This run uses the IHP SG13G2 PDK with a modified .lib file. The gates' delay, capacitance and power values were changed, so the results differ from those of the original IHP SG13G2. The other PDK files (.lef, .gds, wire RC) are unchanged.

## src/rtl/im_loader.sv

```systemverilog
// im_loader: streams a length-prefixed, big-endian byte frame from a host into
// instruction memory while holding the processor in reset.
// Optional feature: define IM_LOADER_CHECKSUM_EN to append an XOR checksum
// byte to every frame (CHK state); undefined, the last write goes to DONE.
module im_loader #(
  parameter int ADDR_W = 10
) (
  input  logic              clk,
  input  logic              rst,
  input  logic              start,
  input  logic              byte_valid,
  input  logic [7:0]        byte_data,
  output logic              byte_ready,
  output logic              im_we,
  output logic [ADDR_W-1:0] im_addr,
  output logic [31:0]       im_wdata,
  output logic              cpu_rst,
  output logic              done,
  output logic              err
);

  typedef enum logic [2:0] {
    S_IDLE,
    S_LEN_HI,
    S_LEN_LO,
    S_DATA,
    S_WRITE,
`ifdef IM_LOADER_CHECKSUM_EN
    S_CHK,
`endif
    S_DONE,
    S_ERR
  } state_t;

  // Largest legal word count: the whole memory.
  localparam logic [16:0] MAX_N = 17'(1) << ADDR_W;

  state_t            state_q, state_d;
  logic [7:0]        len_hi_q, len_hi_d;
  logic [15:0]       n_q, n_d;
  logic [ADDR_W:0]   idx_q, idx_d;     // one extra bit so idx can reach N = 2**ADDR_W
  logic [23:0]       word_q, word_d;   // first three bytes of the word in flight
  logic [1:0]        bcnt_q, bcnt_d;
  logic [ADDR_W-1:0] addr_q, addr_d;
  logic [31:0]       wdata_q, wdata_d;
`ifdef IM_LOADER_CHECKSUM_EN
  logic [7:0]        csum_q, csum_d;
`endif

  logic            xfer;
  logic [15:0]     n_len;
  logic [ADDR_W:0] idx_inc;
  state_t          st_fin;           // where a complete (or empty) frame goes next

  assign xfer    = byte_valid && byte_ready;
  assign n_len   = {len_hi_q, byte_data};
  assign idx_inc = idx_q + 1'b1;
`ifdef IM_LOADER_CHECKSUM_EN
  assign st_fin  = S_CHK;
`else
  assign st_fin  = S_DONE;
`endif

  // Status and handshake outputs decode directly from the state register.
  always_comb begin
    byte_ready = 1'b0;
    unique case (state_q)
      S_LEN_HI, S_LEN_LO, S_DATA: byte_ready = 1'b1;
`ifdef IM_LOADER_CHECKSUM_EN
      S_CHK:                      byte_ready = 1'b1;
`endif
      default:                    byte_ready = 1'b0;
    endcase
  end

  assign im_we    = (state_q == S_WRITE);
  assign im_addr  = addr_q;
  assign im_wdata = wdata_q;
  assign cpu_rst  = (state_q != S_DONE);
  assign done     = (state_q == S_DONE);
  assign err      = (state_q == S_ERR);

  // Next-state and datapath updates.
  always_comb begin
    state_d  = state_q;
    len_hi_d = len_hi_q;
    n_d      = n_q;
    idx_d    = idx_q;
    word_d   = word_q;
    bcnt_d   = bcnt_q;
    addr_d   = addr_q;
    wdata_d  = wdata_q;
`ifdef IM_LOADER_CHECKSUM_EN
    csum_d   = csum_q;
`endif
    unique case (state_q)
      S_IDLE, S_DONE, S_ERR: begin
        if (start) begin
          state_d = S_LEN_HI;
          idx_d   = '0;
          bcnt_d  = '0;
`ifdef IM_LOADER_CHECKSUM_EN
          csum_d  = '0;
`endif
        end
      end
      S_LEN_HI: begin
        if (xfer) begin
          len_hi_d = byte_data;
          state_d  = S_LEN_LO;
        end
      end
      S_LEN_LO: begin
        if (xfer) begin
          n_d = n_len;
          if (n_len == 16'd0)                state_d = st_fin;
          else if ({1'b0, n_len} > MAX_N)    state_d = S_ERR;
          else                               state_d = S_DATA;
        end
      end
      S_DATA: begin
        if (xfer) begin
          word_d = {word_q[15:0], byte_data};
          bcnt_d = bcnt_q + 2'd1;
`ifdef IM_LOADER_CHECKSUM_EN
          csum_d = csum_q ^ byte_data;
`endif
          // Fourth byte: latch the full word so the write happens next cycle.
          if (bcnt_q == 2'd3) begin
            addr_d  = idx_q[ADDR_W-1:0];
            wdata_d = {word_q, byte_data};
            state_d = S_WRITE;
          end
        end
      end
      S_WRITE: begin
        idx_d = idx_inc;
        if (32'(idx_inc) == 32'(n_q)) state_d = st_fin;
        else                          state_d = S_DATA;
      end
`ifdef IM_LOADER_CHECKSUM_EN
      S_CHK: begin
        if (xfer) state_d = (byte_data == csum_q) ? S_DONE : S_ERR;
      end
`endif
      default: state_d = S_IDLE;
    endcase
  end

  // State and datapath registers with synchronous reset.
  always_ff @(posedge clk) begin
    if (rst) begin
      state_q  <= S_IDLE;
      len_hi_q <= '0;
      n_q      <= '0;
      idx_q    <= '0;
      word_q   <= '0;
      bcnt_q   <= '0;
      addr_q   <= '0;
      wdata_q  <= '0;
`ifdef IM_LOADER_CHECKSUM_EN
      csum_q   <= '0;
`endif
    end else begin
      state_q  <= state_d;
      len_hi_q <= len_hi_d;
      n_q      <= n_d;
      idx_q    <= idx_d;
      word_q   <= word_d;
      bcnt_q   <= bcnt_d;
      addr_q   <= addr_d;
      wdata_q  <= wdata_d;
`ifdef IM_LOADER_CHECKSUM_EN
      csum_q   <= csum_d;
`endif
    end
  end

endmodule
```

## config.mk

```make
export PLATFORM = ihp-sg13g2
export DESIGN_NAME = im_loader
export DESIGN_NICKNAME = d
export VERILOG_FILES = /design/src/rtl/im_loader.sv
export SDC_FILE = /design/constraint.sdc
export NUM_CORES = 1
export LEC_CHECK = 0
export ABC_AREA = 1
export BUFFER_PORTS_ARGS = -buffer_cell sg13g2_buf_2
export CAP_MARGIN = 30
export CORE_ASPECT_RATIO = 1.1
export CORE_MARGIN = 25
export CORE_UTILIZATION = 39
export CTS_BUF_LIST = sg13g2_buf_4
export CTS_CLUSTER_SIZE = 5
export DETAILED_ROUTE_END_ITERATION = 16
export LIB_FILES = /design/modified/sg13g2_stdcell_typ_1p20V_25C.lib
export PLACE_DENSITY = 0.54
export REMOVE_ABC_BUFFERS = 1
export SYNTH_ARGS = -nofsm -noshare
export SYNTH_HDL_FRONTEND = slang
export SYNTH_SLANG_ARGS = --single-unit
```

## constraint.sdc

```tcl
create_clock -name clk -period 2.7 [get_ports clk]
set_input_delay 0.27 -clock clk [delete_from_list [all_inputs] [get_ports clk]]
set_output_delay 0.27 -clock clk [all_outputs]
set_load 0.02 [all_outputs]
```

## ihp-sg13g2_excerpts/config.mk

```make
# Some lines of ihp-sg13g2/config.mk
# A value set with ?= is a default, which the design's own settings replace.
export DONT_USE_CELLS += \
sg13g2_lgcp_1 \
sg13g2_sighold \
sg13g2_slgcp_1 \
sg13g2_dfrbp_2
export IO_PLACER_V ?= Metal2
export IO_PLACER_H ?= Metal3
export CORE_MARGIN ?= 17.5
export PLACE_DENSITY ?= 0.65
export MIN_ROUTING_LAYER    ?= Metal2
export MAX_ROUTING_LAYER    ?= Metal5
```

## ihp-sg13g2_excerpts/tech.lef

```lef
# Some lines of ihp-sg13g2/lef/sg13g2_tech.lef
LAYER Metal1
  TYPE ROUTING ;
  DIRECTION HORIZONTAL ;
  PITCH 0.42 ;
  WIDTH 0.16 ;
END Metal1
LAYER Metal2
  TYPE ROUTING ;
  DIRECTION VERTICAL ;
  PITCH 0.48 ;
  WIDTH 0.20 ;
END Metal2
LAYER Metal3
  TYPE ROUTING ;
  DIRECTION HORIZONTAL ;
  PITCH 0.42 ;
  WIDTH 0.20 ;
END Metal3
LAYER Metal4
  TYPE ROUTING ;
  DIRECTION VERTICAL ;
  PITCH 0.48 ;
  WIDTH 0.20 ;
END Metal4
LAYER Metal5
  TYPE ROUTING ;
  DIRECTION HORIZONTAL ;
  PITCH 0.42 ;
  WIDTH 0.20 ;
END Metal5
# Some lines of ihp-sg13g2/lef/sg13g2_stdcell.lef
SITE CoreSite
  CLASS CORE ;
  SIZE 0.48 BY 3.78 ;
END CoreSite
```

## ihp-sg13g2_excerpts/setRC.tcl

```tcl
# Some lines of ihp-sg13g2/setRC.tcl
# Resistance in kohm and capacitance in pF, per um of wire. Final timing uses extracted values instead.
set_layer_rc -layer Metal2 -resistance 2.53519E-03 -capacitance 1.69121E-04
set_layer_rc -layer Metal3 -resistance 1.54329E-03 -capacitance 1.82832E-04
set_layer_rc -layer Metal4 -resistance 6.31424E-04 -capacitance 1.66454E-04
set_layer_rc -layer Metal5 -resistance 6.84051E-04 -capacitance 8.57431E-05
set_wire_rc -signal -resistance 2.07259E-03 -capacitance 1.73072E-04
set_wire_rc -clock -resistance 2.48603E-03 -capacitance 1.44812E-04
```

## ihp-sg13g2_excerpts/modified/cells.lib

```liberty
/* modified .lib: these are not the original PDK's values */
/* An excerpt, not the whole library; the values are the modified ones that the flow read. Cells:
   for some kinds of gate, the type with the most instances after synthesis (run 1). It also covers
   part of the worst setup path after synthesis (run 1). Delay tables are given for some arcs of
   that path, cut to the rows and columns near its slews and loads. Where several tables fit an
   arc's edges, the slowest sets its delay; tables that set no delay on this path are left out.
   Further tables are examples, with their first few index points only. Everything else is left out.
   */
/* /design/modified/sg13g2_stdcell_typ_1p20V_25C.lib (modified) */
library (sg13g2_stdcell_typ_1p20V_25C) {
  delay_model : table_lookup;
  capacitive_load_unit (1,pf);
  leakage_power_unit : "1pW";
  time_unit : "1ns";
  voltage_unit : "1V";
  input_threshold_pct_fall : 50;
  input_threshold_pct_rise : 50;
  nom_voltage : 1.2;
  output_threshold_pct_fall : 50;
  output_threshold_pct_rise : 50;
  slew_lower_threshold_pct_fall : 20;
  slew_lower_threshold_pct_rise : 20;
  slew_upper_threshold_pct_fall : 80;
  slew_upper_threshold_pct_rise : 80;
  power_lut_template (POWER_7x7ds1) {
    variable_1 : input_transition_time;
    variable_2 : total_output_net_capacitance;
  }
  lu_table_template (TIMING_DELAY_7x7ds1) {
    variable_1 : input_net_transition;
    variable_2 : total_output_net_capacitance;
  }
  power_lut_template (passive_POWER_7x1ds1) {
    variable_1 : input_transition_time;
  }
  cell (sg13g2_a21oi_1) {
    area : 9.072;
    cell_leakage_power : 206.059;
    pin (Y) {
      direction : "output";
      function : "!((A1*A2)+B1)";
      max_capacitance : 0.3;
      timing () {
        related_pin : "A1";
        timing_sense : negative_unate;
        timing_type : combinational;
        cell_rise (TIMING_DELAY_7x7ds1) {
          index_1 ("0.0186, 0.0966");
          index_2 ("0.001, 0.0234");
          values ( \
            "0.0379973, 0.144749", \
            "0.0588447, 0.171041" \
          );
        }
      }
      internal_power () {
        related_pin : "B1";
        rise_power (POWER_7x7ds1) {
          index_1 ("0.0186, 0.0966, 0.174");
          index_2 ("0.001, 0.0234");
          values ( \
            "0.00227092, 0.00272402", \
            "0.00221073, 0.00247201", \
            "0.00236667, 0.00239449" \
          );
        }
      }
    }
    pin (A1) {
      direction : "input";
      capacitance : 0.00220016;
    }
    pin (A2) {
      direction : "input";
      capacitance : 0.00222613;
    }
    pin (B1) {
      direction : "input";
      capacitance : 0.00210115;
    }
  }
  cell (sg13g2_and2_1) {
    area : 9.072;
    cell_leakage_power : 156.875;
    pin (X) {
      direction : "output";
      function : "(A*B)";
      max_capacitance : 0.3;
      timing () {
        related_pin : "A";
        timing_sense : positive_unate;
        timing_type : combinational;
        cell_rise (TIMING_DELAY_7x7ds1) {
          index_1 ("0.0186, 0.0966, 0.174");
          index_2 ("0.001, 0.0234");
          values ( \
            "0.0696124, 0.141836", \
            "0.103412, 0.176657", \
            "0.125592, 0.199705" \
          );
        }
      }
    }
    pin (A) {
      direction : "input";
      capacitance : 0.00246628;
    }
    pin (B) {
      direction : "input";
      capacitance : 0.00246004;
    }
  }
  cell (sg13g2_buf_1) {
    area : 7.2576;
    cell_leakage_power : 217.324;
    pin (X) {
      direction : "output";
      function : "A";
      max_capacitance : 0.3;
    }
    pin (A) {
      direction : "input";
      capacitance : 0.00162964;
    }
  }
  cell (sg13g2_buf_8) {
    area : 23.5872;
    pin (X) {
      direction : "output";
      function : "A";
      max_capacitance : 2.4;
      timing () {
        related_pin : "A";
        timing_sense : positive_unate;
        timing_type : combinational;
        cell_rise (TIMING_DELAY_7x7ds1) {
          index_1 ("0.0186, 0.0966, 0.174");
          index_2 ("0.001, 0.1872");
          values ( \
            "0.0826882, 0.190492", \
            "0.138644, 0.248189", \
            "0.175048, 0.287499" \
          );
        }
      }
    }
    pin (A) {
      direction : "input";
      capacitance : 0.00616736;
    }
  }
  cell (sg13g2_dfrbpq_1) {
    area : 48.9888;
    cell_leakage_power : 893.403;
    pin (Q) {
      direction : "output";
      function : "IQ";
      max_capacitance : 0.3;
      timing () {
        related_pin : "CLK";
        timing_sense : non_unate;
        timing_type : rising_edge;
        cell_rise (TIMING_DELAY_7x7ds1) {
          index_1 ("0.0186, 0.0966");
          index_2 ("0.001, 0.0234");
          values ( \
            "0.196953, 0.279161", \
            "0.244293, 0.327225" \
          );
        }
      }
    }
    pin (CLK) {
      direction : "input";
      capacitance : 0.00299125;
      internal_power () {
        rise_power (passive_POWER_7x1ds1) {
          index_1 ("0.0186, 0.0966");
          values ( \
            "0.0119305, 0.0115133" \
          );
        }
      }
    }
    pin (D) {
      direction : "input";
      capacitance : 0.00153319;
    }
    pin (RESET_B) {
      direction : "input";
      capacitance : 0.00549359;
    }
    ff (IQ,IQN) {
      clear : "RESET_B'";
      clocked_on : "CLK";
      next_state : "D";
    }
  }
  cell (sg13g2_inv_1) {
    area : 5.4432;
    cell_leakage_power : 85.0543;
    pin (Y) {
      direction : "output";
      function : "!(A)";
      max_capacitance : 0.3;
    }
    pin (A) {
      direction : "input";
      capacitance : 0.00217926;
    }
  }
  cell (sg13g2_inv_4) {
    area : 10.8864;
    pin (Y) {
      direction : "output";
      function : "!(A)";
      max_capacitance : 1.2;
      timing () {
        related_pin : "A";
        timing_sense : negative_unate;
        timing_type : combinational;
        cell_rise (TIMING_DELAY_7x7ds1) {
          index_1 ("0.0186, 0.0966");
          index_2 ("0.001, 0.0936");
          values ( \
            "0.0195507, 0.0987592", \
            "0.0363472, 0.148384" \
          );
        }
      }
    }
    pin (A) {
      direction : "input";
      capacitance : 0.00852804;
    }
  }
  cell (sg13g2_nand2_1) {
    area : 7.2576;
    cell_leakage_power : 162.491;
    pin (Y) {
      direction : "output";
      function : "!(A*B)";
      max_capacitance : 0.3;
      internal_power () {
        related_pin : "B";
        rise_power (POWER_7x7ds1) {
          index_1 ("0.0186, 0.0966");
          index_2 ("0.001, 0.0234, 0.039");
          values ( \
            "0.00318413, 0.00342496, 0.00338467", \
            "0.00293511, 0.00320275, 0.00321124" \
          );
        }
      }
    }
    pin (A) {
      direction : "input";
      capacitance : 0.00271277;
    }
    pin (B) {
      direction : "input";
      capacitance : 0.00279943;
    }
  }
  cell (sg13g2_nand3_1) {
    area : 9.072;
    pin (Y) {
      direction : "output";
      function : "!(A*B*C)";
      max_capacitance : 0.3;
      timing () {
        related_pin : "B";
        timing_sense : negative_unate;
        timing_type : combinational;
        cell_fall (TIMING_DELAY_7x7ds1) {
          index_1 ("0.0186, 0.0966");
          index_2 ("0.001, 0.0234, 0.039");
          values ( \
            "0.0442513, 0.156574, 0.233765", \
            "0.0658197, 0.185144, 0.262724" \
          );
        }
      }
    }
    pin (A) {
      direction : "input";
      capacitance : 0.00270698;
    }
    pin (B) {
      direction : "input";
      capacitance : 0.00282892;
    }
    pin (C) {
      direction : "input";
      capacitance : 0.00280042;
    }
  }
  cell (sg13g2_nand4_1) {
    area : 10.8864;
    pin (Y) {
      direction : "output";
      function : "!(A*B*C*D)";
      max_capacitance : 0.3;
      timing () {
        related_pin : "D";
        timing_sense : negative_unate;
        timing_type : combinational;
        cell_fall (TIMING_DELAY_7x7ds1) {
          index_1 ("0.0186, 0.0966");
          index_2 ("0.001, 0.0234, 0.039");
          values ( \
            "0.0688537, 0.216539, 0.318254", \
            "0.090299, 0.240688, 0.342703" \
          );
        }
      }
    }
    pin (A) {
      direction : "input";
      capacitance : 0.00269877;
    }
    pin (B) {
      direction : "input";
      capacitance : 0.00282972;
    }
    pin (C) {
      direction : "input";
      capacitance : 0.00284733;
    }
    pin (D) {
      direction : "input";
      capacitance : 0.00281938;
    }
  }
  cell (sg13g2_nor2_1) {
    area : 7.2576;
    cell_leakage_power : 109.459;
    pin (Y) {
      direction : "output";
      function : "!(A+B)";
      max_capacitance : 0.3;
      timing () {
        related_pin : "A";
        timing_sense : negative_unate;
        timing_type : combinational;
        cell_rise (TIMING_DELAY_7x7ds1) {
          index_1 ("0.0186, 0.0966, 0.174");
          index_2 ("0.001, 0.0234, 0.039");
          values ( \
            "0.0625024, 0.257646, 0.391417", \
            "0.0977598, 0.30402, 0.43824", \
            "0.116917, 0.344482, 0.480415" \
          );
        }
      }
    }
    pin (A) {
      direction : "input";
      capacitance : 0.00285824;
    }
    pin (B) {
      direction : "input";
      capacitance : 0.00274392;
    }
  }
  cell (sg13g2_o21ai_1) {
    area : 9.072;
    cell_leakage_power : 203.89;
    pin (Y) {
      direction : "output";
      function : "!((A1+A2)*B1)";
      max_capacitance : 0.3;
      timing () {
        related_pin : "A1";
        timing_sense : negative_unate;
        timing_type : combinational;
        cell_rise (TIMING_DELAY_7x7ds1) {
          index_1 ("0.0186, 0.0966");
          index_2 ("0.001, 0.0234");
          values ( \
            "0.078873, 0.26388", \
            "0.112511, 0.302118" \
          );
        }
      }
    }
    pin (A1) {
      direction : "input";
      capacitance : 0.00249495;
    }
    pin (A2) {
      direction : "input";
      capacitance : 0.00247204;
    }
    pin (B1) {
      direction : "input";
      capacitance : 0.00237513;
    }
  }
  cell (sg13g2_or2_1) {
    area : 9.072;
    cell_leakage_power : 181.534;
    pin (X) {
      direction : "output";
      function : "(A+B)";
      max_capacitance : 0.3;
      timing () {
        related_pin : "A";
        timing_sense : positive_unate;
        timing_type : combinational;
        cell_rise (TIMING_DELAY_7x7ds1) {
          index_1 ("0.0186, 0.0966, 0.174");
          index_2 ("0.001, 0.0234");
          values ( \
            "0.047348, 0.102766", \
            "0.0785655, 0.134424", \
            "0.0986975, 0.155286" \
          );
        }
      }
    }
    pin (A) {
      direction : "input";
      capacitance : 0.00207375;
    }
    pin (B) {
      direction : "input";
      capacitance : 0.00192958;
    }
  }
  cell (sg13g2_tiehi) {
    area : 7.2576;
    cell_leakage_power : 58.0661;
    pin (L_HI) {
      direction : "output";
      function : "1";
    }
  }
  cell (sg13g2_xnor2_1) {
    area : 14.5152;
    cell_leakage_power : 227.877;
    pin (Y) {
      direction : "output";
      function : "!(A^B)";
      max_capacitance : 0.3;
    }
    pin (A) {
      direction : "input";
      capacitance : 0.00494718;
    }
    pin (B) {
      direction : "input";
      capacitance : 0.00447771;
    }
  }
  cell (sg13g2_xor2_1) {
    area : 14.5152;
    pin (X) {
      direction : "output";
      function : "(A^B)";
      max_capacitance : 0.3;
      timing () {
        related_pin : "B";
        timing_sense : positive_unate;
        timing_type : combinational;
        when : "!A";
        cell_rise (TIMING_DELAY_7x7ds1) {
          index_1 ("0.0186, 0.0966");
          index_2 ("0.001, 0.0234");
          values ( \
            "0.0666243, 0.180979", \
            "0.0944966, 0.210784" \
          );
        }
      }
    }
    pin (A) {
      direction : "input";
      capacitance : 0.00505584;
    }
    pin (B) {
      direction : "input";
      capacitance : 0.00451934;
    }
  }
}
```

# results with the modified .lib
Cells and area after synthesis (run 1), for the excerpt's cell types
- cells by type (cell ; count ; total area (um^2)):
    dfrbpq_1 ; 106 ; 5192.8
    a21oi_1 ; 102 ; 925.3
    nand2_1 ; 84 ; 609.6
    inv_1 ; 80 ; 435.5
    o21ai_1 ; 65 ; 589.7
    buf_1 ; 24 ; 174.2
    nor2_1 ; 22 ; 159.7
    nand3_1 ; 21 ; 190.5
    nand4_1 ; 6 ; 65.3
    or2_1 ; 4 ; 36.3
    xnor2_1 ; 3 ; 43.5
    xor2_1 ; 3 ; 43.5
    buf_8 ; 2 ; 47.2
    inv_4 ; 1 ; 10.9
    and2_1 ; 1 ; 9.1
    tiehi ; 1 ; 7.3
    types not in the excerpt (10) ; 42 ; 438.4
    total ; 567 ; 8978.8

Slew, load and delay along the worst setup path after synthesis (run 1)
OpenSTA, ideal clock, no wires.
- path kind: register to register
- launch clock arrival: 0.0000 ns
- arc by arc (cell ; timing arc ; transitions ; slew at the input (ns) ; fanout ; load (pF) ; arc delay (ns)):
    dfrbpq_1 ; CLK->Q ; rise->rise ; 0.0000 ; 1 ; 0.0063 ; 0.2050
    buf_8 ; A->X ; rise->rise ; 0.0471 ; 6 ; 0.0184 ; 0.1133
    nand3_1 ; B->Y ; rise->fall ; 0.0356 ; 4 ; 0.0113 ; 0.1015
    inv_2 ; A->Y ; fall->rise ; 0.0978 ; 1 ; 0.0027 ; 0.0437
    nand3_1 ; A->Y ; rise->fall ; 0.0334 ; 1 ; 0.0026 ; 0.0484
    buf_4 ; A->X ; fall->fall ; 0.0430 ; 6 ; 0.0190 ; 0.1284
    inv_2 ; A->Y ; fall->rise ; 0.0448 ; 2 ; 0.0055 ; 0.0357
    nand4_1 ; A->Y ; rise->fall ; 0.0277 ; 1 ; 0.0026 ; 0.0603
    buf_4 ; A->X ; fall->fall ; 0.0596 ; 5 ; 0.0210 ; 0.1422
    inv_4 ; A->Y ; fall->rise ; 0.0476 ; 3 ; 0.0082 ; 0.0329
    nand3_1 ; A->Y ; rise->fall ; 0.0250 ; 3 ; 0.0081 ; 0.0743
    nand2_1 ; B->Y ; fall->rise ; 0.0786 ; 1 ; 0.0046 ; 0.0487
    xor2_1 ; B->X ; rise->rise ; 0.0363 ; 2 ; 0.0059 ; 0.0979
    nand4_1 ; D->Y ; rise->fall ; 0.0698 ; 1 ; 0.0022 ; 0.0911
    a21oi_1 ; A1->Y ; fall->rise ; 0.0578 ; 1 ; 0.0015 ; 0.0510
- arrival time: 1.2743 ns
- data required time: 2.5469 ns
- slack: 1.2726 ns

# results with the modified .lib
==> results of run 1 <==
## power by group
group          internal (mW)  switching [mW]  total [mW]
sequential              2.42          0.0398        2.46
combinational          0.195           0.262       0.457
clock                  0.496           0.342       0.839
total                   3.12           0.644        3.76
## area by class of cell
| class | count | area (um^2) | share of cell area |
|---|---|---|---|
| clock buffer | 23 | 334 | 0.0313 |
| inverter | 84 | 468 | 0.0439 |
| multi-input combinational | 340 | 2980 | 0.280 |
| sequential | 106 | 5190 | 0.487 |
| tie | 106 | 769 | 0.0722 |
| timing repair buffer | 106 | 911 | 0.0855 |
## layer usage
metal,GRT usage,share of wire,up-vias
Metal5,0,0,-
Metal4,0,0.0049,0
Metal3,0.0886,0.44,23
Metal2,0.134,0.55,1720
Metal1,-,-,2244
## final timing paths
kind	from	endpoint	cells after the start
worst min register to register	word_q[20]	im_wdata[28]	2
worst max register to register	state_q[2]	im_wdata[16]	7
worst max-delay path	state_q[2]	im_wdata[16]	7
worst min-delay path	byte_data[1]	word_q[1]	3
## sequential cells by signal, indices dropped and copies added (netlist names)
signal,cells
bcnt_q,2
len_hi_q,8
im_wdata,32
n_q,16
im_addr,10
state_q,3
word_q,24
idx_q,11
## worst max-delay path, delay by kind of cell (launching register included)
family | cells | cell delay [ns]
DFF | 1 | 0.31
AOI/OAI and AO/OA | 2 | 0.16
buffers and inverters | 3 | 0.80
and+or+nand+nor | 2 | 0.46
## repair_timing
action	CTS	global route
hold buffers	1	3
gates resized for setup	0	0
endpoints found under the hold margin	1	3
setup buffers	0	0
## layout by cell type (no fill, tap or decap)
cell type,n
o21ai_1,65
a21oi_1,102
inv_4,1
nand4_1,6
nand2b_1,6
dfrbpq_1,106
buf_1,44
nand3_1,21
buf_4,23
or2_1,4
a21o_1,1
inv_1,80
buf_2,58
xor2_1,3
tiehi,106
nor2b_1,1
nand3b_1,2
nand2_1,84
inv_2,3
nor2_1,22
nor3_1,1
a22oi_1,17
or4_1,1
and2_1,1
dlygate4sd3_1,4
xnor2_1,3
## cell families after synthesis
logic type / synth area share
buffers and inverters: 0.0887
other: 0.000808
AND/OR/NAND/NOR: 0.132
XOR/XNOR: 0.00970
flip-flops: 0.578
AO/OA/AOI/OAI: 0.191
## through the flow
step | instance area (um^2) | hold slack (ns) | worst slack [ns] | std cells
after CTS | 10600 | 0.0279 | 0.795 | 762
after global routing | 10700 | 0.0191 | 0.582 | 765
after global placement | 10300 | 0.323 | 0.898 | 738
after detailed placement | 10300 | 0.323 | 0.830 | 738
after floorplan | 9410 | 0.308 | 0.0690 | 636
final | 10700 | 0.0684 | 0.815 | 765
==> results.sh, run 1 <==
export IMPL_yosysWarnings=1
export IMPL_synth_top_area_frac=0.578
export IMPL_cts_sinks=106
export IMPL_slowest_delay_ns=0.40
export IMPL_cts_root_buffer="buf_4"
export IMPL_cp_cell_sequence="inv_1 -> nand2_1 -> nor2_1 -> buf_1 -> buf_1 -> o21ai_1 -> a21oi_1"
export IMPL_gp_congestion=0.474
export IMPL_synthTopCellsByArea="dfrbpq_1 58%, a21oi_1 10%, nand2_1 6.8%"
export IMPL_io_buffers=58
export IMPL_synth_ff_type="dfrbpq_1"
export IMPL_die_h_um=209
export IMPL_hp_class="in2reg"
export IMPL_tightest_slew_ns=0.461
export IMPL_dr_wl_metal4_um=80
export IMPL_rsz0062_at_grt="false"
export IMPL_antennaDiodeCount=0
export IMPL_wl_um=16300
export IMPL_synth_seq_cells=106
export IMPL_fin_setup_tns_ns=0
export IMPL_die_width_um=195
export IMPL_ios=59
export IMPL_die_area_mm2=0.0407
export IMPL_clk_path_buf_depth=2
export IMPL_synth_cell_types=26
export IMPL_relSlewSlack=0.816
export IMPL_cap_violations=0
export IMPL_yosysSeqAreaShare=0.578
export IMPL_synthesis_area_mm2=0.00898
export IMPL_fmax_mhz=530
export IMPL_synthTopCellsByCount="106 x dfrbpq_1, 102 x a21oi_1, 84 x nand2_1, 80 x inv_1, 65 x o21ai_1"
export IMPL_cts_tree="built"
export IMPL_leakage_nw=843
export IMPL_syn_inst=567
export IMPL_drtIter0Drc=203
export IMPL_drv_fanout=1
export IMPL_drt_metal2_wl_um=9020
export IMPL_nFillCells=1392
export IMPL_grt_start_max_net_pins=17
export IMPL_fp_coreArea_mm2=0.0223
export IMPL_antenna_found_initial=0
export IMPL_fin_skew_ns=0.00820
export IMPL_metal3_length_um=7210
export IMPL_yosysMostFrequentCell="dfrbpq_1"
export IMPL_num_vias=3987
export IMPL_cp_max_fo=8
export IMPL_drc=0
export IMPL_power_mw=3.76
export IMPL_period_minus_slack_ns=1.89
export IMPL_status="finished, violations left"
export IMPL_area_growth_pct=18.7
export IMPL_regToRegSetupSlack_ns=0.81
export IMPL_grt_ovfl_total=0
export IMPL_initial_core_util=0.402
export IMPL_violations="max-fanout violations"
export IMPL_htreeDepth=4
export IMPL_final_hold_viol_count=0
export IMPL_fp_row_count=41
export IMPL_viasPerCell=5.21
export IMPL_power_density_mw_per_mm2=353
export IMPL_clkLatencyLatePin_ns=0.45
export IMPL_antenna_left=0
export IMPL_fin_util=0.478
export IMPL_wl_per_cell_um=21.3
export IMPL_numCtsBuffers=17
export IMPL_grt_pass1_wl_um=25900
export IMPL_hpwlAfterDp_um=12800
export IMPL_grt_use_total=0.0545
export IMPL_setup_viol=0
export IMPL_path_clk_slew_ns=0.08
export IMPL_timing_final_crit_share=0.698
export IMPL_crit_path_top_delay_cell="buf_1"
export IMPL_start_kind="register"
export IMPL_synth_area_per_cell_um2=15.8
export IMPL_cp_required_ns=3.00
export IMPL_cp_common_cell="buf_1"
export IMPL_crit_arrival_ns=2.19
export IMPL_post_route_cells_drive_above_1_share=0.111
export IMPL_grt_pass1_vias=4137
export IMPL_nets=773
export IMPL_n_tap_cell=0
export IMPL_cp_end_kind="register"
export IMPL_dr_pass1_iters=4
export IMPL_ir_drop_uv=7220
export IMPL_slew_violations=0
export IMPL_synth_top_cell_by_area="dfrbpq_1"
export IMPL_crit_type="reg2reg"
Note: power is estimated with default switching activity, not from simulation.
==> run 2, diff against run 1 <==
==> constraint.sdc (replaced) <==
create_clock -name clk -period 1.9 [get_ports clk]
set_input_delay 0.19 -clock clk [delete_from_list [all_inputs] [get_ports clk]]
set_output_delay 0.19 -clock clk [all_outputs]
set_load 0.02 [all_outputs]
# results with the modified .lib
==> results.sh, run 2 (same netlist as run 1, synthesis figures left out) <==
export IMPL_status="finished, violations left"
export IMPL_violations="max-fanout violations"
export IMPL_timing_final_crit_share=0.882
export IMPL_antenna_found_initial=0
export IMPL_numCtsBuffers=17
export IMPL_cp_required_ns=1.71
export IMPL_rsz0062_at_grt="false"
export IMPL_antennaDiodeCount=0
export IMPL_crit_path_top_delay_cell="dfrbpq_1"
export IMPL_die_area_mm2=0.0407
export IMPL_multi_input_area_mm2=0.00298
export IMPL_slowest_delay_ns=0.35
export IMPL_cap_violations=0
export IMPL_power_density_mw_per_mm2=497
export IMPL_post_route_cells_drive_above_1_share=0.111
export IMPL_fin_skew_ns=0.00630
export IMPL_die_width_um=195
export IMPL_cp_cell_sequence="nand3_1 -> inv_1 -> buf_2 -> buf_2"
export IMPL_crit_arrival_ns=1.48
export IMPL_use_metal4=0
export IMPL_wl_per_cell_um=20.8
export IMPL_drc=0
export IMPL_grt_pass1_vias=4240
export IMPL_critPathTopFamily="buffers and inverters"
export IMPL_crit_type="reg2out"
export IMPL_setup_ws_ns=0.225
export IMPL_grt_use_metal2=0.132
export IMPL_period_minus_slack_ns=1.67
export IMPL_cts_tree="built"
export IMPL_initial_core_util=0.402
export IMPL_die_h_um=209
export IMPL_fp_row_count=41
export IMPL_fin_area_mm2=0.0108
export IMPL_fin_setup_tns_ns=0
export IMPL_regToRegSetupSlack_ns=0.24
export IMPL_path_buf_inv=3
export IMPL_area_growth_pct=19.9
export IMPL_ios=59
export IMPL_dr_pass1_iters=4
export IMPL_fp_coreArea_mm2=0.0223
export IMPL_io_buffers=58
export IMPL_drtIter0Drc=176
export IMPL_cts_sinks=106
export IMPL_clk_path_buf_depth=2
export IMPL_whs_ns=0.0616
export IMPL_layout_common_cells="106 x dfrbpq_1, 106 x tiehi, 102 x a21oi_1, 84 x nand2_1, 80 x inv_1"
export IMPL_numPlacedInstances=739
export IMPL_setup_viol=0
export IMPL_start_kind="register"
export IMPL_wl_um=16100
export IMPL_num_vias=3995
export IMPL_dpl_instance_area_mm2=0.0103
export IMPL_tightest_slew_ns=0.253
export IMPL_metal3_usage=0.0884
export IMPL_cp_end_kind="output pin"
export IMPL_relSlewSlack=0.899
export IMPL_fmax_mhz=597
export IMPL_cts_root_buffer="buf_4"
export IMPL_grt_pass1_wl_um=25900
export IMPL_cp_common_cell="buf_2"
export IMPL_drv_fanout=1
export IMPL_antenna_left=0
export IMPL_grt_ovfl_total=0
export IMPL_nFillCells=1399
export IMPL_htreeDepth=4
export IMPL_leakage_nw=841
export IMPL_cp_max_fo=8
export IMPL_final_hold_viol_count=0
export IMPL_pre_cts_ws_ns=0.262
export IMPL_hpwlAfterDp_um=12900
export IMPL_top_usage_layer="Metal2"
export IMPL_gp_congestion=0.476
export IMPL_grt_start_max_net_pins=17
export IMPL_n_tap_cell=0
export IMPL_path_clk_slew_ns=0.08
export IMPL_hp_class="in2reg"
export IMPL_ir_drop_uv=4520
export IMPL_viasPerCell=5.17
export IMPL_grt_use_total=0.0540
export IMPL_largest_reg_flops=32
export IMPL_final_cell_count_no_fill=772
export IMPL_slew_violations=0
export IMPL_nets=780
export IMPL_clkLatencyLatePin_ns=0.45
export IMPL_regArea_mm2=0.00519
==> run 2: cell count changes in the layout (fill, tap and decap cells not counted) <==
cell           previous run  this run
buf_2                    58        59
dlygate4sd3_1             4        10
==> run 2: path summary, 6_finish.rpt <==
| kind | from | endpoint | cells after the start |
|---|---|---|---|
| max | state_q[2] | im_we | 4 |
| min | byte_valid | len_hi_q[2] | 3 |
| max reg2reg | state_q[2] | im_wdata[23] | 7 |
| min reg2reg | word_q[16] | im_wdata[24] | 2 |
==> run 2: layer usage <==
metal,wire length [um],part of all wire
Metal2,8890,0.55
Metal4,82,0.0051
Metal3,7090,0.44
Metal5,0,0
==> run 2: cell type report <==
class,count,share of cell area
inverters,84,0.0435
clock buffers,23,0.0310
flip-flops and latches,106,0.482
repair buffers,113,0.0946
tie cells,106,0.0715
multi-input cells,340,0.277
==> run 2: timing repair <==
item	4_1_cts	5_1_grt
setup buffers	0	0
setup endpoints to repair	0	1
endpoints found under the hold margin	20	0
hold buffers	10	0
resized for setup	0	1
==> run 2: report_power, final <==
group / internal, mW / switching [mW]
Clock: 0.705 / 0.476
Sequential: 3.45 / 0.0597
Combinational: 0.289 / 0.372
==> run 2: worst register-to-register path: cells and delay by family, from the launching register on <==
kind            cells  stage delay (ns)
compound gates      2             0.17
buf+inv             3             0.75
flops               1             0.32
simple gates        2             0.28
==> run 2: metrics by stage <==
step                utilization  power, mW
floorplan                     -       3.99
finish                    0.482       5.35
CTS                       0.482       5.39
detailed placement        0.460       4.23
global placement          0.460       4.22
global route              0.482       5.56
==> run 3, diff against run 2 <==
--- a/config.mk
+++ b/config.mk
@@ -5,9 +5,11 @@
 export SDC_FILE = /design/constraint.sdc
 export NUM_CORES = 1
 export LEC_CHECK = 0
-export ABC_AREA = 1
+export ABC_AREA = 0
 export BUFFER_PORTS_ARGS = -buffer_cell sg13g2_buf_2
 export CAP_MARGIN = 30
+export CELL_PAD_IN_SITES_DETAIL_PLACEMENT = 2
+export CELL_PAD_IN_SITES_GLOBAL_PLACEMENT = 2
 export CORE_ASPECT_RATIO = 1.1
 export CORE_MARGIN = 25
 export CORE_UTILIZATION = 39
@@ -15,8 +17,7 @@
 export CTS_CLUSTER_SIZE = 5
 export DETAILED_ROUTE_END_ITERATION = 16
 export LIB_FILES = /design/modified/sg13g2_stdcell_typ_1p20V_25C.lib
-export PLACE_DENSITY = 0.54
-export REMOVE_ABC_BUFFERS = 1
+export PLACE_DENSITY = 0.76
 export SYNTH_ARGS = -nofsm -noshare
 export SYNTH_HDL_FRONTEND = slang
 export SYNTH_SLANG_ARGS = --single-unit
# results with the modified .lib
==> results.sh, run 3 <==
export IMPL_wl_per_cell_um=27.0
export IMPL_cp_required_ns=1.71
export IMPL_drc=0
export IMPL_power_mw=5.27
export IMPL_fmax_mhz=590
export IMPL_relSlewSlack=0.806
export IMPL_ir_drop_uv=5500
export IMPL_setup_viol=0
export IMPL_synth_mux_area_frac=0.00709
export IMPL_path_clk_slew_ns=0.09
export IMPL_die_width_um=205
export IMPL_synth_seq_cells=106
export IMPL_p_sw_frac=0.177
export IMPL_ios=59
export IMPL_crit_type="reg2out"
export IMPL_cts_sinks=106
export IMPL_drt_metal2_wl_um=12100
export IMPL_critPathTopFamily="buffers and inverters"
export IMPL_clk_path_buf_depth=2
export IMPL_leakage_nw=997
export IMPL_cts_tree="built"
export IMPL_cap_violations=0
export IMPL_die_area_mm2=0.0450
export IMPL_p_switching_mw=0.932
export IMPL_synth_top_cell_by_area="dfrbpq_1"
export IMPL_grt_use_total=0.0655
export IMPL_drtIter0Drc=148
export IMPL_synthesis_area_mm2=0.0102
export IMPL_post_route_cells_drive_above_1_share=0.224
export IMPL_grt_start_max_net_pins=17
export IMPL_synth_ff_type="dfrbpq_1"
export IMPL_maxUsedRoutingLayer="Metal5"
export IMPL_clkPwrFrac=0.230
export IMPL_combPwrFrac=0.129
export IMPL_area_growth_pct=13.3
export IMPL_fin_skew_ns=0.0134
export IMPL_timing_final_crit_share=0.892
export IMPL_yosysWarnings=1
export IMPL_grt_pass1_vias=4863
export IMPL_setup_ws_ns=0.205
export IMPL_cts_root_buffer="buf_4"
export IMPL_antenna_left=0
export IMPL_fp_row_count=44
export IMPL_violations="max-fanout violations"
export IMPL_cp_end_kind="output pin"
export IMPL_cp_cell_sequence="buf_4 -> nor2b_2 -> inv_1 -> nor2_1 -> buf_2"
export IMPL_synth_cell_types=38
export IMPL_p_seq_frac=0.641
export IMPL_power_density_mw_per_mm2=454
export IMPL_crit_arrival_ns=1.50
export IMPL_synth_simple_area_share=0.218
export IMPL_grt_pass1_wl_um=33600
export IMPL_cp_max_fo=7
export IMPL_synth_comb_area_leader="simple AND/OR/NAND/NOR gates"
export IMPL_yosysSeqAreaShare=0.507
export IMPL_fp_coreArea_mm2=0.0255
export IMPL_nets=808
export IMPL_n_tap_cell=0
export IMPL_hp_class="in2reg"
export IMPL_synth_xor_area_frac=0.0184
export IMPL_crit_path_top_delay_cell="dfrbpq_1"
export IMPL_syn_inst=603
export IMPL_final_hold_viol_count=0
export IMPL_antennaDiodeCount=0
export IMPL_synthTopCellsByCount="149 x nand2_1, 106 x dfrbpq_1, 70 x a21oi_1, 41 x nand2_2, 40 x a21oi_2"
export IMPL_initial_core_util=0.401
export IMPL_period_minus_slack_ns=1.69
export IMPL_pre_cts_ws_ns=0.155
export IMPL_nFillCells=1695
export IMPL_final_common_cell="nand2_1"
export IMPL_wl_um=21600
export IMPL_slowest_delay_ns=0.29
export IMPL_layout_common_cells="149 x nand2_1, 106 x tiehi, 105 x dfrbpq_1, 70 x a21oi_1, 63 x buf_2"
export IMPL_metal3_length_um=9320
export IMPL_path_buf_inv=3
export IMPL_yosysMostFrequentCell="nand2_1"
export IMPL_clkLatencyLatePin_ns=0.47
export IMPL_antenna_found_initial=0
export IMPL_viasPerCell=5.40
export IMPL_drv_fanout=1
export IMPL_die_h_um=220
export IMPL_dr_wl_metal4_um=138
export IMPL_io_buffers=58
export IMPL_htreeDepth=4
export IMPL_dr_pass1_iters=4
export IMPL_synth_compound_gate_area_share=0.155
export IMPL_largest_reg_flops=32
export IMPL_hpwlAfterDp_um=16900
export IMPL_numCtsBuffers=17
export IMPL_gp_congestion=0.520
export IMPL_synth_area_per_cell_um2=17.0
export IMPL_grt_ovfl_total=0
export IMPL_synth_top_area_frac=0.507
export IMPL_tightest_slew_ns=0.486
export IMPL_rsz0062_at_grt="false"
export IMPL_start_kind="register"
export IMPL_fin_setup_tns_ns=0
export IMPL_synthTopCellsByArea="dfrbpq_1 51%, nand2_1 11%, a21oi_1 6.2%"
export IMPL_p_int_mw=4.33
export IMPL_status="finished, violations left"
export IMPL_num_vias=4322
export IMPL_slew_violations=0
## run 3: cell types whose count changed in the layout (fill, tap and decap cells not counted), moves of 5 or more
cell     previous run  this run
nand3_1            21         7
nor2_1             22        15
and2_1              1         7
a21oi_1           102        70
buf_1              44        59
a21o_1              1         7
nand2_2             0        41
a22oi_1            17         5
a21oi_2             0        40
xor2_1              3         8
o21ai_1            65        20
nand2_1            84       149
inv_1              80         9
## run 3: repair_timing
| action | CTS | global route |
|---|---|---|
| setup endpoints to repair | 1 | 6 |
| setup buffers | 1 | 0 |
| resized for setup | 0 | 6 |
| hold buffers | 9 | 0 |
| endpoints found under the hold margin | 30 | 0 |
## run 3: worst paths after layout
kind,endpoint,from,slack (ns),cells after the start
worst min-delay path,bcnt_q[0],start,0.1,4
worst max-delay path,err,state_q[1],0.21,5
worst max register to register,state_q[1],idx_q[1],0.23,6
worst min register to register,im_wdata[17],im_wdata[17],0.34,2
## run 3: logic make-up after synthesis
group           Yosys count
simple gates            261
flops                   106
mux                       4
other cells               1
xor+xnor                 13
compound gates          145
buf+inv                  73
## run 3: cell type report
type | count | area [um^2] | area share
timing repair buffer | 132 | 1160 | 0.100
tie | 106 | 769 | 0.0663
clock buffer | 23 | 334 | 0.0288
sequential | 106 | 5190 | 0.448
multi-input combinational | 423 | 4080 | 0.352
inverter | 10 | 56.2 | 0.00485
## run 3: per-stage QoR
| stage | util | cells | instance area (um^2) | hold slack (ns) |
|---|---|---|---|---|
| global route | 0.454 | 800 | 11600 | 0.0466 |
| detailed placement | 0.434 | 767 | 11100 | 0.319 |
| finish | 0.454 | 800 | 11600 | 0.0975 |
| global placement | 0.434 | 767 | 11100 | 0.316 |
| CTS | 0.453 | 800 | 11600 | 0.0634 |
| floorplan | - | 708 | 11000 | 0.307 |
## run 3: layer usage
layer	global-route usage	up-vias
Metal4	0	2
Metal3	0.103	34
Metal1	-	2348
Metal5	0	-
Metal2	0.166	1938
## run 3: worst reg2reg max path: cells and delay by family (launching register included)
| family | cells | stage delay, ns |
|---|---|---|
| simple gates | 4 | 0.98 |
| flops | 1 | 0.32 |
| xor+xnor | 1 | 0.12 |
| compound gates | 1 | 0.13 |
## run 3: power by group through the flow
| stage | combinational (mW) | sequential [mW] | clock (mW) |
|---|---|---|---|
| finish | 0.678 | 3.38 | 1.21 |
| floorplan | 0.598 | 3.42 | 0 |
| global placement | 0.621 | 3.46 | 0 |
| global route | 0.760 | 3.37 | 1.33 |
| detailed placement | 0.642 | 3.46 | 0 |
| CTS | 0.665 | 3.37 | 1.25 |
